===== src/rtl/pc_fetch_unit.sv =====
// pc_fetch_unit: single-outstanding instruction fetch with hold, halt and timeout/misalignment error
module pc_fetch_unit #(
  parameter logic [31:0] RESET_PC  = 32'h0000_0000,
  parameter logic [31:0] HALT_WORD = 32'hFFFF_FFFF,
  parameter int          TIMEOUT   = 16
) (
  input  logic        clk,
  input  logic        rst,
  input  logic [31:0] next_pc,
  input  logic        instr_ready,
  input  logic        imem_ack,
  input  logic [31:0] imem_rdata,
  output logic        imem_req,
  output logic [31:0] imem_addr,
  output logic [31:0] pc,
  output logic [31:0] pc_plus4,
  output logic [31:0] instr,
  output logic        instr_valid,
  output logic        halted,
  output logic        fetch_err
);
  typedef enum logic [2:0] {IDLE, REQ, HOLD, HALTED, ERR} state_t;
  state_t state, state_nx;
  logic [7:0] cnt;
  logic timeout_hit;
  assign timeout_hit = cnt == 8'(TIMEOUT - 1);
  assign imem_req    = state == REQ;
  assign instr_valid = state == HOLD;
  assign halted      = state == HALTED;
  assign fetch_err   = state == ERR;
  assign imem_addr   = pc;
  assign pc_plus4    = pc + 32'd4;
  // state register
  always_ff @(posedge clk) begin
    if (rst) state <= IDLE;
    else state <= state_nx;
  end
  // next state: misalignment is checked before the halt word
  always_comb begin
    state_nx = state;
    case (state)
      IDLE:    state_nx = REQ;
      REQ:     state_nx = imem_ack ? HOLD : timeout_hit ? ERR : REQ;
      HOLD:    state_nx = !instr_ready ? HOLD : next_pc[1:0] != 2'b00 ? ERR : instr == HALT_WORD ? HALTED : REQ;
      default: state_nx = state;
    endcase
  end
  // datapath: wait counter, instruction capture, pc advance on consume
  always_ff @(posedge clk) begin
    if (rst) begin
      pc    <= RESET_PC;
      instr <= '0;
      cnt   <= '0;
    end else begin
      if (state == REQ) cnt <= imem_ack ? '0 : cnt + 8'd1;
      if (state == REQ && imem_ack) instr <= imem_rdata;
      if (state == HOLD && state_nx == REQ) pc <= next_pc;
    end
  end
endmodule

===== config.mk =====
export PLATFORM = asap7
export DESIGN_NAME = pc_fetch_unit
export DESIGN_NICKNAME = d
export VERILOG_FILES = /design/src/rtl/pc_fetch_unit.sv
export SDC_FILE = /design/constraint.sdc
export NUM_CORES = 1
export LEC_CHECK = 0
export BUFFER_PORTS_ARGS = -buffer_cell BUFx2_ASAP7_75t_R
export CAP_MARGIN = 25
export CORE_ASPECT_RATIO = 0.75
export CORE_UTILIZATION = 35
export CORNER = TC
export DETAILED_ROUTE_END_ITERATION = 6
export PLACE_DENSITY_LB_ADDON = 0.15
export SLEW_MARGIN = 20
export SYNTH_ARGS = -nofsm -noshare
export SYNTH_HDL_FRONTEND = slang
export SYNTH_SLANG_ARGS = --single-unit

===== constraint.sdc =====
# times in ps, capacitances in fF
create_clock -name clk -period 570 [get_ports clk]
set_input_delay 28.5 -clock clk [delete_from_list [all_inputs] [get_ports clk]]
set_output_delay 28.5 -clock clk [all_outputs]
set_load 10 [all_outputs]

==> impl_metrics.csv, run 1 <==
group,metric,value,unit
layout,layout-drive-gt1-share,52.8,%
critical_path,timing.rr.start,"instr[3]$_SDFFE_PP0P_",
logic_synthesis,biggest_area_consumer_among_synthesized_cells,"DFFHQNx1_ASAP7_75t_R",
detailed_routing,detail_route.first_pass.iterations,3,
place,placement.io_buffers,199,
floorplan,rows,41,
global_routing,grt_first_pass_wirelength,2360,um
place,dp_worst_setup_slack,174,ps
place,dpl-instance-area,72.3,um^2
layout,num-nets-final,737,
sta,fmax,2.14,GHz
detailed_routing,detail_route.iter0.violations,102,
sta,final-max-slew-violation-count,0,
detailed_routing,detail_route.drc_violations,0,
clocking,cts_setup_buffers,0,
logic_synthesis,syn-cell-area,59.8,um^2
sta,fraction_of_the_cycle_the_final_worst_path_needs,81.8,%
power_and_ir_drop,maximum_ir_drop_on_the_vdd_rail,1.90,mV
critical_path,worstSetupStartpointType,"register",
clocking,ctsRootBufferMaster,"BUFx4_ASAP7_75t_R",
clocking,clkLatencyLatePin,64,ps
logic_synthesis,net_count_of_the_mapped_netlist,551,
logic_synthesis,portion_of_the_post_synthesis_area_used_by_sequential_elements,36.6,%
logic_synthesis,synth-xor-area-share,6.53,%
worst_hold_path,hold_path.class,"primary input to register",
logic_synthesis,netlist_instances,483,
detailed_routing,top_layer_used,"M5",
floorplan,boundaryPins,200,
floorplan,die_height,13.3,um
place,finalWeightedCongestion,0.543,
floorplan,starting_density,35.9,%
logic_synthesis,post_synth_cell_types,26,
worst_hold_path,holdCritStartpoint,"next_pc[16]",
sta,finalWorstPathRequiredPeriod,467,ps
sta,final_critical_path_setup_slack,103,ps
global_routing,global_route.usage.total,8.04,%
critical_path,worstSetupEndpointType,"output pin",
sta,timing.final.setup_violations,0,
place,hpwlAfterDp,1150,um
floorplan,coreArea,167,um^2
power_and_ir_drop,leakage_component_of_the_power,0.0755,uW
detailed_routing,route.final.wire_length,1550,um
global_routing,globalRouteOverflowTotal,0,
global_routing,grt_start_max_net_pins,39,
sta,timing_worst_slew_pin_value,230,ps
critical_path,setup.worst_path.start,"imem_addr[2]$_SDFFE_PP0P_",
floorplan,die_w,17.1,um
global_routing,grt_pass1_vias,4789,
clocking,tritoncts,"done",
logic_synthesis,synth_simple_gate_area_share,11.2,%
clocking,cts_max_level,3,
critical_path,timing.critical_path.required,542,ps
power_and_ir_drop,power.density_cell_area,4810,nW/um^2
detailed_routing,dr_wl_m4,166,um
logic_synthesis,yosys_synthesis_warning_count,1,
logic_synthesis,synth_compound_area_share,30.2,%
logic_synthesis,synth_seq_cells,75,
critical_path,timing.critical_path.arrival,438,ps
detailed_routing,wl_m3,645,um
clocking,cts_buffer_depth,2,
logic_synthesis,postSynthAreaPerCell,0.124,um^2
sta,setup_repair_after_global_routing_missed_its_margin,"no",
detailed_routing,m2_length,624,um
logic_synthesis,synthDominantCellAreaShare,36.6,%
detailed_routing,vias,5067,
layout,final_cell_area,76.7,um^2
clocking,tritoncts.num_buffers,9,
sta,post_route_clock_skew,4.82,ps
detailed_routing,post_drt_wl_per_cell,2.04,um
layout,areaGrowthSynthToFinish,28.3,%
logic_synthesis,synth_comb_area_leader,"compound AO/OA/AOI/OAI gates",
critical_path,timing.critical_path.fanout_max,7,
logic_synthesis,synthesized_area_fraction_occupied_by_adder_cells,0,%
clocking,path_clk_slew,26,ps
flow_run,maxcap_viol_count,0,
clocking,cts_num_sinks,75,
layout,insertedDiodeCount,0,
critical_path,criticalPathCategory,"register to output pin",
status,run_status,"finished clean",
sta,hold_viol,0,
logic_synthesis,synth_top_cells_by_area,"DFFHQNx1_ASAP7_75t_R 37%, OA211x2_ASAP7_75t_R 12%, AOI211x1_ASAP7_75t_R 9.7%",
sta,worst_slew_margin_rel,28.0,%
detailed_routing,vias_per_cell,6.70,
floorplan,floorplan.die_area,228,um^2
detailed_routing,ant_nets,0,
sta,fin_setup_tns,0,ps
==> path summary, 6_finish.rpt <==
| path | depth (start not counted) | to | slack (ps) |
|---|---|---|---|
| max | 6 | pc_plus4[28] | 103 |
| min | 4 | imem_addr[16]$_SDFFE_PP0P_ | 2 |
| max reg2reg | 7 | imem_addr[15]$_SDFFE_PP0P_ | 164 |
| min reg2reg | 1 | imem_addr[31]$_SDFFE_PP0P_ | 60 |
==> report_power, final <==
part,leakage [uW],internal (uW),switching (uW)
Sequential,0.0166,167,5.71
Combinational,0.0570,35.5,60.1
Clock,0.00194,44.8,55.6
Total,0.0755,247,121
==> placed cells by master, fill, tap and decap left out, drive strengths merged <==
| cell | Yosys | layout |
|---|---|---|
| AND2 | 11 | 11 |
| AND3 | 11 | 11 |
| AND5 | 1 | 1 |
| AO21 | 35 | 35 |
| AOI21 | 2 | 2 |
| AOI211 | 33 | 33 |
| BUF | 64 | 252 |
| DFFHQN | 75 | 75 |
| INV | 104 | 107 |
| NAND2 | 3 | 3 |
| NOR2 | 1 | 1 |
| NOR3 | 1 | 1 |
| OA21 | 1 | 1 |
| OA211 | 62 | 62 |
| OA222 | 1 | 1 |
| OA31 | 1 | 1 |
| OAI21 | 11 | 11 |
| OR2 | 4 | 4 |
| OR3 | 13 | 13 |
| OR4 | 19 | 19 |
| OR5 | 6 | 6 |
| XNOR2 | 21 | 21 |
| XOR2 | 3 | 3 |
==> worst max-delay path, cell delays in order (launching register included) <==
cell and delay, ps:
DFFHQNx1_ASAP7_75t_R 71, OR4x1_ASAP7_75t_R 64, OR5x1_ASAP7_75t_R 64, OR4x2_ASAP7_75t_R 63, OR4x1_ASAP7_75t_R 48, XNOR2x1_ASAP7_75t_R 23, BUFx2_ASAP7_75t_R 36
==> state kept, by name, indices dropped and copies added, names as in the netlist <==
name       flops
cnt            8
imem_addr     32
instr         32
state          3
==> cells in the mapped netlist <==
| cell type | n |
|---|---|
| INVx1_ASAP7_75t_R | 104 |
| DFFHQNx1_ASAP7_75t_R | 75 |
| OA211x2_ASAP7_75t_R | 62 |
| BUFx2_ASAP7_75t_R | 60 |
| AO21x1_ASAP7_75t_R | 35 |
| AOI211x1_ASAP7_75t_R | 33 |
| OR4x1_ASAP7_75t_R | 18 |
| XNOR2x2_ASAP7_75t_R | 17 |
| OR3x1_ASAP7_75t_R | 13 |
| AND2x2_ASAP7_75t_R | 11 |
| AND3x1_ASAP7_75t_R | 11 |
| OAI21x1_ASAP7_75t_R | 11 |
| OR5x1_ASAP7_75t_R | 6 |
| BUFx3_ASAP7_75t_R | 4 |
| OR2x2_ASAP7_75t_R | 4 |
| XNOR2x1_ASAP7_75t_R | 4 |
| NAND2x1_ASAP7_75t_R | 3 |
| XOR2x2_ASAP7_75t_R | 3 |
| AOI21x1_ASAP7_75t_R | 2 |
| AND5x1_ASAP7_75t_R | 1 |
| NOR2x1_ASAP7_75t_R | 1 |
| NOR3x1_ASAP7_75t_R | 1 |
| OA21x2_ASAP7_75t_R | 1 |
| OA222x2_ASAP7_75t_R | 1 |
| OA31x2_ASAP7_75t_R | 1 |
| OR4x2_ASAP7_75t_R | 1 |
==> metrics by stage <==
stage | hold slack, ps | utilization [%] | instances | power (uW)
after floorplan | 47.9 | - | 483 | 250
after global placement | 58.8 | 43.4 | 704 | 270
after detailed placement | 59.4 | 43.4 | 704 | 271
after CTS | 0.106 | 45.8 | 753 | 371
after global routing | 0.0134 | 46.0 | 756 | 380
final | 1.65 | 46.0 | 756 | 369
==> routing by layer <==
metal	track usage [%]	vias to the layer above
M1	-	1979
M2	19.1	2594
M7	0	-
M6	0	0
M5	3.79	0
M3	13.6	365
M4	3.40	129
==> timing repair <==
action / 4_1_cts / 5_1_grt
gates resized for setup: 0 / 0
hold buffers: 33 / 1
hold endpoints to repair: 33 / 1
==> logic make-up after synthesis <==
| family | count (synthesis) |
|---|---|
| xor+xnor | 24 |
| simple gates | 70 |
| compound gates | 146 |
| buf+inv | 168 |
| flops | 75 |
==> layout make-up <==
cell class	instances	area (um^2)
fillers	904	90.0
multi-input cells	240	28.7
flip-flops and latches	75	21.9
repair buffers	239	17.6
inverters	104	4.55
well taps	82	2.39
clock buffers	13	1.39
clock inverters	3	0.248
Note: power is estimated with default switching activity, not from simulation.
==> run 2: changes to the inputs <==
Clock period 570 ps to 480 ps, I/O delays scaled along.
==> impl_metrics.csv, run 2 (synthesis gave the netlist of run 1 again) <==
group,metric,value,unit
sta,timing.final.setup_violations,0,
floorplan,rows,41,
sta,hold_viol,0,
layout,final_cell_area,78.7,um^2
clocking,clkLatencyLatePin,65,ps
floorplan,coreArea,167,um^2
clocking,tritoncts,"done",
power_and_ir_drop,seq_power_share,47.4,%
sta,setup_repair_after_global_routing_missed_its_margin,"no",
detailed_routing,m2_length,633,um
detailed_routing,ant_nets,0,
layout,insertedDiodeCount,0,
floorplan,die_w,17.1,um
critical_path,timing.critical_path.cells,"OR4x2, OR5x1, OR4x2, OR4x1, XNOR2x1, BUFx2",
floorplan,floorplan.die_area,228,um^2
sta,worst_slew_margin_rel,28.8,%
floorplan,boundaryPins,200,
global_routing,grt_first_pass_wirelength,2400,um
detailed_routing,dr_wl_m4,163,um
clocking,ctsRootBufferMaster,"BUFx4_ASAP7_75t_R",
critical_path,timing.critical_path.slowest_cell_delay,73,ps
sta,worst_hold_slack,2.18,ps
sta,fraction_of_the_cycle_the_final_worst_path_needs,96.8,%
floorplan,die_height,13.3,um
worst_hold_path,hold_path.class,"primary input to register",
layout,num-nets-final,766,
layout,ff_latch_area,21.9,um^2
critical_path,critPathSlowestCell,"DFFHQNx1_ASAP7_75t_R",
power_and_ir_drop,maximum_ir_drop_on_the_vdd_rail,2.48,mV
power_and_ir_drop,switching_part_of_the_total_power,34.3,%
flow_run,maxcap_viol_count,0,
sta,fmax,2.15,GHz
critical_path,worstSetupStartpointType,"register",
layout,finalCoreUtilization,47.2,%
critical_path,critical-path-top-cell-by-count,"OR4x2_ASAP7_75t_R",
layout,layout-drive-gt1-share,54.9,%
layout,combined_area_of_the_multi_input_logic_cells,28.7,um^2
detailed_routing,wl_m3,663,um
global_routing,grt_start_max_net_pins,39,
power_and_ir_drop,power.clock.fraction,25.6,%
detailed_routing,detail_route.iter0.violations,144,
status,run_status,"finished clean",
sta,finalWorstPathRequiredPeriod,465,ps
layout,most_common_cell_after_layout_fill_and_taps_aside,"BUFx2_ASAP7_75t_R",
critical_path,worstSetupEndpointType,"output pin",
detailed_routing,detail_route.drc_violations,0,
place,finalWeightedCongestion,0.551,
place,dpl-instance-area,72.8,um^2
detailed_routing,route.final.wire_length,1570,um
detailed_routing,post_drt_wl_per_cell,2.00,um
power_and_ir_drop,netSwitchingPower,148,uW
layout,fillerInstances,905,
layout,areaGrowthSynthToFinish,31.5,%
clocking,cts_buffer_depth,2,
critical_path,criticalPathCategory,"register to output pin",
critical_path,timing.critical_path.fanout_max,7,
power_and_ir_drop,leakage_component_of_the_power,0.0774,uW
global_routing,grt_pass1_vias,5025,
clocking,cts_max_level,3,
clocking,cts_num_sinks,75,
critical_path,timing.critical_path.arrival,441,ps
global_routing,global_route.usage.total,8.14,%
clocking,path_clk_slew,24,ps
floorplan,starting_density,35.9,%
global_routing,globalRouteOverflowTotal,0,
power_and_ir_drop,combinational_share_of_power,27.0,%
detailed_routing,vias,5193,
power_and_ir_drop,p_int,285,uW
detailed_routing,top_layer_used,"M5",
detailed_routing,detail_route.first_pass.iterations,4,
sta,final-max-slew-violation-count,0,
clocking,cts_setup_buffers,0,
sta,fin_setup_tns,0,ps
sta,timing_worst_slew_pin_value,228,ps
power_and_ir_drop,power.density_cell_area,5510,nW/um^2
place,hpwlAfterDp,1180,um
clocking,tritoncts.num_buffers,9,
critical_path,timing.critical_path.required,456,ps
layout,layout.cells.most_common_list,"260 x BUFx2_ASAP7_75t_R, 104 x INVx1_ASAP7_75t_R, 75 x DFFHQNx1_ASAP7_75t_R",
place,placement.io_buffers,199,
sta,post_route_clock_skew,5.23,ps
detailed_routing,vias_per_cell,6.62,
[run 2: cell types whose count changed in the layout (fill, tap and decap cells not counted), sizes merged]
| cell | before | now |
|---|---|---|
| INV | 107 | 110 |
| BUF | 252 | 278 |
[run 2: layout make-up]
type,instances,share of cell area (%)
inverter,104,5.78
clock inverter,6,0.630
clock buffer,10,1.26
multi-input combinational,240,36.5
sequential,75,27.8
tap,82,3.04
timing repair buffer,268,25.0
[run 2: timing repair]
item | CTS | global route
endpoints found under the setup margin | 0 | 1
hold buffers | 60 | 0
resized for setup | 0 | 1
hold endpoints to repair | 60 | 0
[run 2: worst paths after layout]
path / slack [ps] / startpoint / cells past startpoint / to
hold / removal: 2 / next_pc[18] / 4 / imem_addr[18]$_SDFFE_PP0P_
setup reg to reg: 136 / instr[28]$_SDFFE_PP0P_ / 6 / imem_addr[18]$_SDFFE_PP0P_
setup / recovery: 15 / imem_addr[2]$_SDFFE_PP0P_ / 6 / pc_plus4[28]
hold reg to reg: 58 / imem_addr[31]$_SDFFE_PP0P_ / 1 / imem_addr[31]$_SDFFE_PP0P_
[run 2: power by group through the flow]
stage | Combinational (uW) | Sequential, uW | Clock [uW]
final | 117 | 205 | 111
after global routing | 121 | 206 | 119
after CTS | 117 | 205 | 113
after detailed placement | 109 | 213 | 0
after global placement | 109 | 213 | 0
after floorplan | 84.8 | 212 | 0
[run 2: through the flow]
stage | cells | worst slack (ps) | power (uW)
4_1_cts | 785 | 12.6 | 436
3_3_place_gp | 709 | 92.2 | 322
5_1_grt | 785 | 1.98 | 446
2_1_floorplan | 483 | 73.0 | 297
3_5_place_dp | 709 | 85.8 | 322
6_report | 785 | 15.2 | 433
[run 2: worst max-delay path: cells and delay by family, from the launching register on]
kind / cells / cell delay (ps)
AND/OR/NAND/NOR: 4 / 239
flip-flops: 1 / 73
XOR/XNOR: 1 / 23
buffers and inverters: 1 / 36
[run 2: layer usage]
layer | global-route usage [%] | up-vias
M3 | 14.6 | 364
M1 | - | 2039
M2 | 18.6 | 2661
M6 | 0 | 0
M7 | 0 | -
M5 | 3.66 | 0
M4 | 3.36 | 129
==> run 3: changes to the inputs <==
Settings changed: CORE_UTILIZATION 35 to 50.
==> impl_metrics.csv, run 3 (synthesis gave the netlist of run 1 again) <==
group,metric,value,unit
status,run_status,"finished clean",
detailed_routing,vias_per_cell,6.81,
detailed_routing,ant_nets,0,
global_routing,grt_first_pass_wirelength,2420,um
detailed_routing,detail_route.iter0.violations,131,
floorplan,coreArea,116,um^2
floorplan,rows,34,
power_and_ir_drop,power.density_cell_area,6050,nW/um^2
place,placement.io_buffers,199,
critical_path,worstRegToRegCells,6,
clocking,cts_buffer_depth,2,
clocking,tritoncts.num_buffers,9,
floorplan,floorplan.die_area,168,um^2
critical_path,timing.critical_path.required,456,ps
critical_path,critical-path-top-cell-by-count,"OR4x2_ASAP7_75t_R",
layout,most_common_cell_after_layout_fill_and_taps_aside,"BUFx2_ASAP7_75t_R",
detailed_routing,post_drt_wl_per_cell,1.99,um
critical_path,worstSetupStartpointType,"register",
sta,final-max-slew-violation-count,0,
sta,hold_viol,0,
sta,worst_slew_margin_rel,33.8,%
clocking,ctsRootBufferMaster,"BUFx4_ASAP7_75t_R",
clocking,cts_max_level,3,
global_routing,grt_pass1_vias,5131,
detailed_routing,detail_route.first_pass.iterations,4,
detailed_routing,vias,5242,
sta,fin_setup_tns,0,ps
critical_path,criticalPathCategory,"register to output pin",
clocking,clkLatencyLatePin,63,ps
floorplan,boundaryPins,200,
worst_hold_path,timing.hold.worst_path_depth,4,
critical_path,worstSetupEndpointType,"output pin",
sta,timing.final.setup_violations,0,
global_routing,globalRouteOverflowTotal,0,
flow_run,maxcap_viol_count,0,
sta,post_route_clock_skew,4.56,ps
global_routing,global_route.usage.total,10.9,%
sta,final_critical_path_setup_slack,13.3,ps
critical_path,critical-path-top-delay-family,"simple AND/OR/NAND/NOR gates",
critical_path,crit_path_cell_count,6,
place,finalWeightedCongestion,0.568,
global_routing,grt_start_max_net_pins,39,
floorplan,die_height,11.5,um
critical_path,critical_path_buf_inv_count,1,
power_and_ir_drop,leakage_component_of_the_power,0.0784,uW
critical_path,critPathSlowestCell,"DFFHQNx1_ASAP7_75t_R",
detailed_routing,detail_route.drc_violations,0,
worst_hold_path,hold_path.class,"primary input to register",
sta,timing_worst_slew_pin_value,212,ps
layout,areaGrowthSynthToFinish,32.0,%
detailed_routing,dr_wl_m4,183,um
layout,layout-drive-gt1-share,54.8,%
critical_path,timing.critical_path.slowest_cell_delay,73,ps
detailed_routing,top_layer_used,"M5",
critical_path,timing.critical_path.fanout_max,7,
layout,insertedDiodeCount,0,
critical_path,timing.critical_path.arrival,443,ps
detailed_routing,wl_m3,678,um
critical_path,timing.critical_path.cells,"OR4x2, OR5x1, OR4x2, OR4x1, XNOR2x1, BUFx2",
sta,finalWorstPathRequiredPeriod,467,ps
detailed_routing,route.final.wire_length,1530,um
detailed_routing,m2_length,578,um
clocking,cts_num_sinks,75,
critical_path,worst-r2r-setup-slack,132,ps
clocking,tritoncts,"done",
layout,fillerInstances,609,
layout,finalCoreUtilization,68.4,%
sta,fraction_of_the_cycle_the_final_worst_path_needs,97.2,%
place,hpwlAfterDp,1080,um
floorplan,starting_density,51.8,%
layout,num-nets-final,765,
floorplan,die_w,14.6,um
clocking,cts_setup_buffers,0,
sta,setup_repair_after_global_routing_missed_its_margin,"no",
power_and_ir_drop,maximum_ir_drop_on_the_vdd_rail,2.09,mV
sta,fmax,2.14,GHz
place,dp_worst_setup_slack,85.0,ps
clocking,path_clk_slew,25,ps
layout,layout.cells.most_common_list,"260 x BUFx2_ASAP7_75t_R, 104 x INVx1_ASAP7_75t_R, 75 x DFFHQNx1_ASAP7_75t_R",
[run 3: changes by cell type in the layout (fill, tap and decap cells not counted), sizes merged]
cell	delta
BUF	+1
INV	-2
[run 3: what timing repair did]
| item | 4_1_cts | 5_1_grt |
|---|---|---|
| setup endpoints to repair | 0 | 2 |
| gates resized for setup | 0 | 1 |
| hold buffers | 60 | 1 |
| endpoints found under the hold margin | 60 | 1 |
[run 3: layer usage]
layer / up-vias / GRT usage [%]
M1: 2035 / -
M3: 363 / 20.4
M2: 2726 / 24.6
M4: 118 / 4.79
M7: - / 0
M6: 0 / 0
M5: 0 / 3.98
[run 3: final timing paths]
kind	to	startpoint
worst max-delay path	pc_plus4[31]	imem_addr[2]$_SDFFE_PP0P_
worst min-delay path	imem_addr[27]$_SDFFE_PP0P_	next_pc[27]
worst max register to register	imem_addr[27]$_SDFFE_PP0P_	instr[28]$_SDFFE_PP0P_
worst min register to register	imem_addr[31]$_SDFFE_PP0P_	imem_addr[31]$_SDFFE_PP0P_
[run 3: worst register-to-register path, stage delays in order (launching register included)]
cell	delay, ps
DFFHQNx1_ASAP7_75t_R	57
OR4x1_ASAP7_75t_R	44
OR5x1_ASAP7_75t_R	50
OR5x1_ASAP7_75t_R	58
OAI21x1_ASAP7_75t_R	22
BUFx3_ASAP7_75t_R	60
AOI211x1_ASAP7_75t_R	50
[run 3: area by class of cell]
cell class	instances	area, um^2	area share, %
Sequential cell	75	21.9	27.7
Tap cell	68	1.98	2.51
Inverter	104	4.55	5.76
Clock inverter	4	0.292	0.369
Timing Repair Buffer	267	19.6	24.8
Multi-Input combinational cell	240	28.7	36.3
Clock buffer	12	2.00	2.53
[run 3: where the power goes]
| group | switching [uW] | internal [uW] | total [uW] | leakage, uW |
|---|---|---|---|---|
| combinational | 72.9 | 44.4 | 117 | 0.0587 |
| clock | 67.9 | 87.1 | 155 | 0.00312 |
| sequential | 6.90 | 198 | 205 | 0.0166 |
| total | 148 | 330 | 478 | 0.0784 |
[run 3: stage by stage]
step / cells / hold slack, ps / cell area [um^2] / total power (uW)
4_1_cts: 769 / 0.444 / 78.9 / 478
3_3_place_gp: 693 / 58.4 / 72.2 / 321
3_5_place_dp: 693 / 58.7 / 72.2 / 322
2_1_floorplan: 483 / 43.4 / 59.8 / 297
6_report: 770 / 1.66 / 79.0 / 478
5_1_grt: 770 / 0.673 / 79.0 / 489
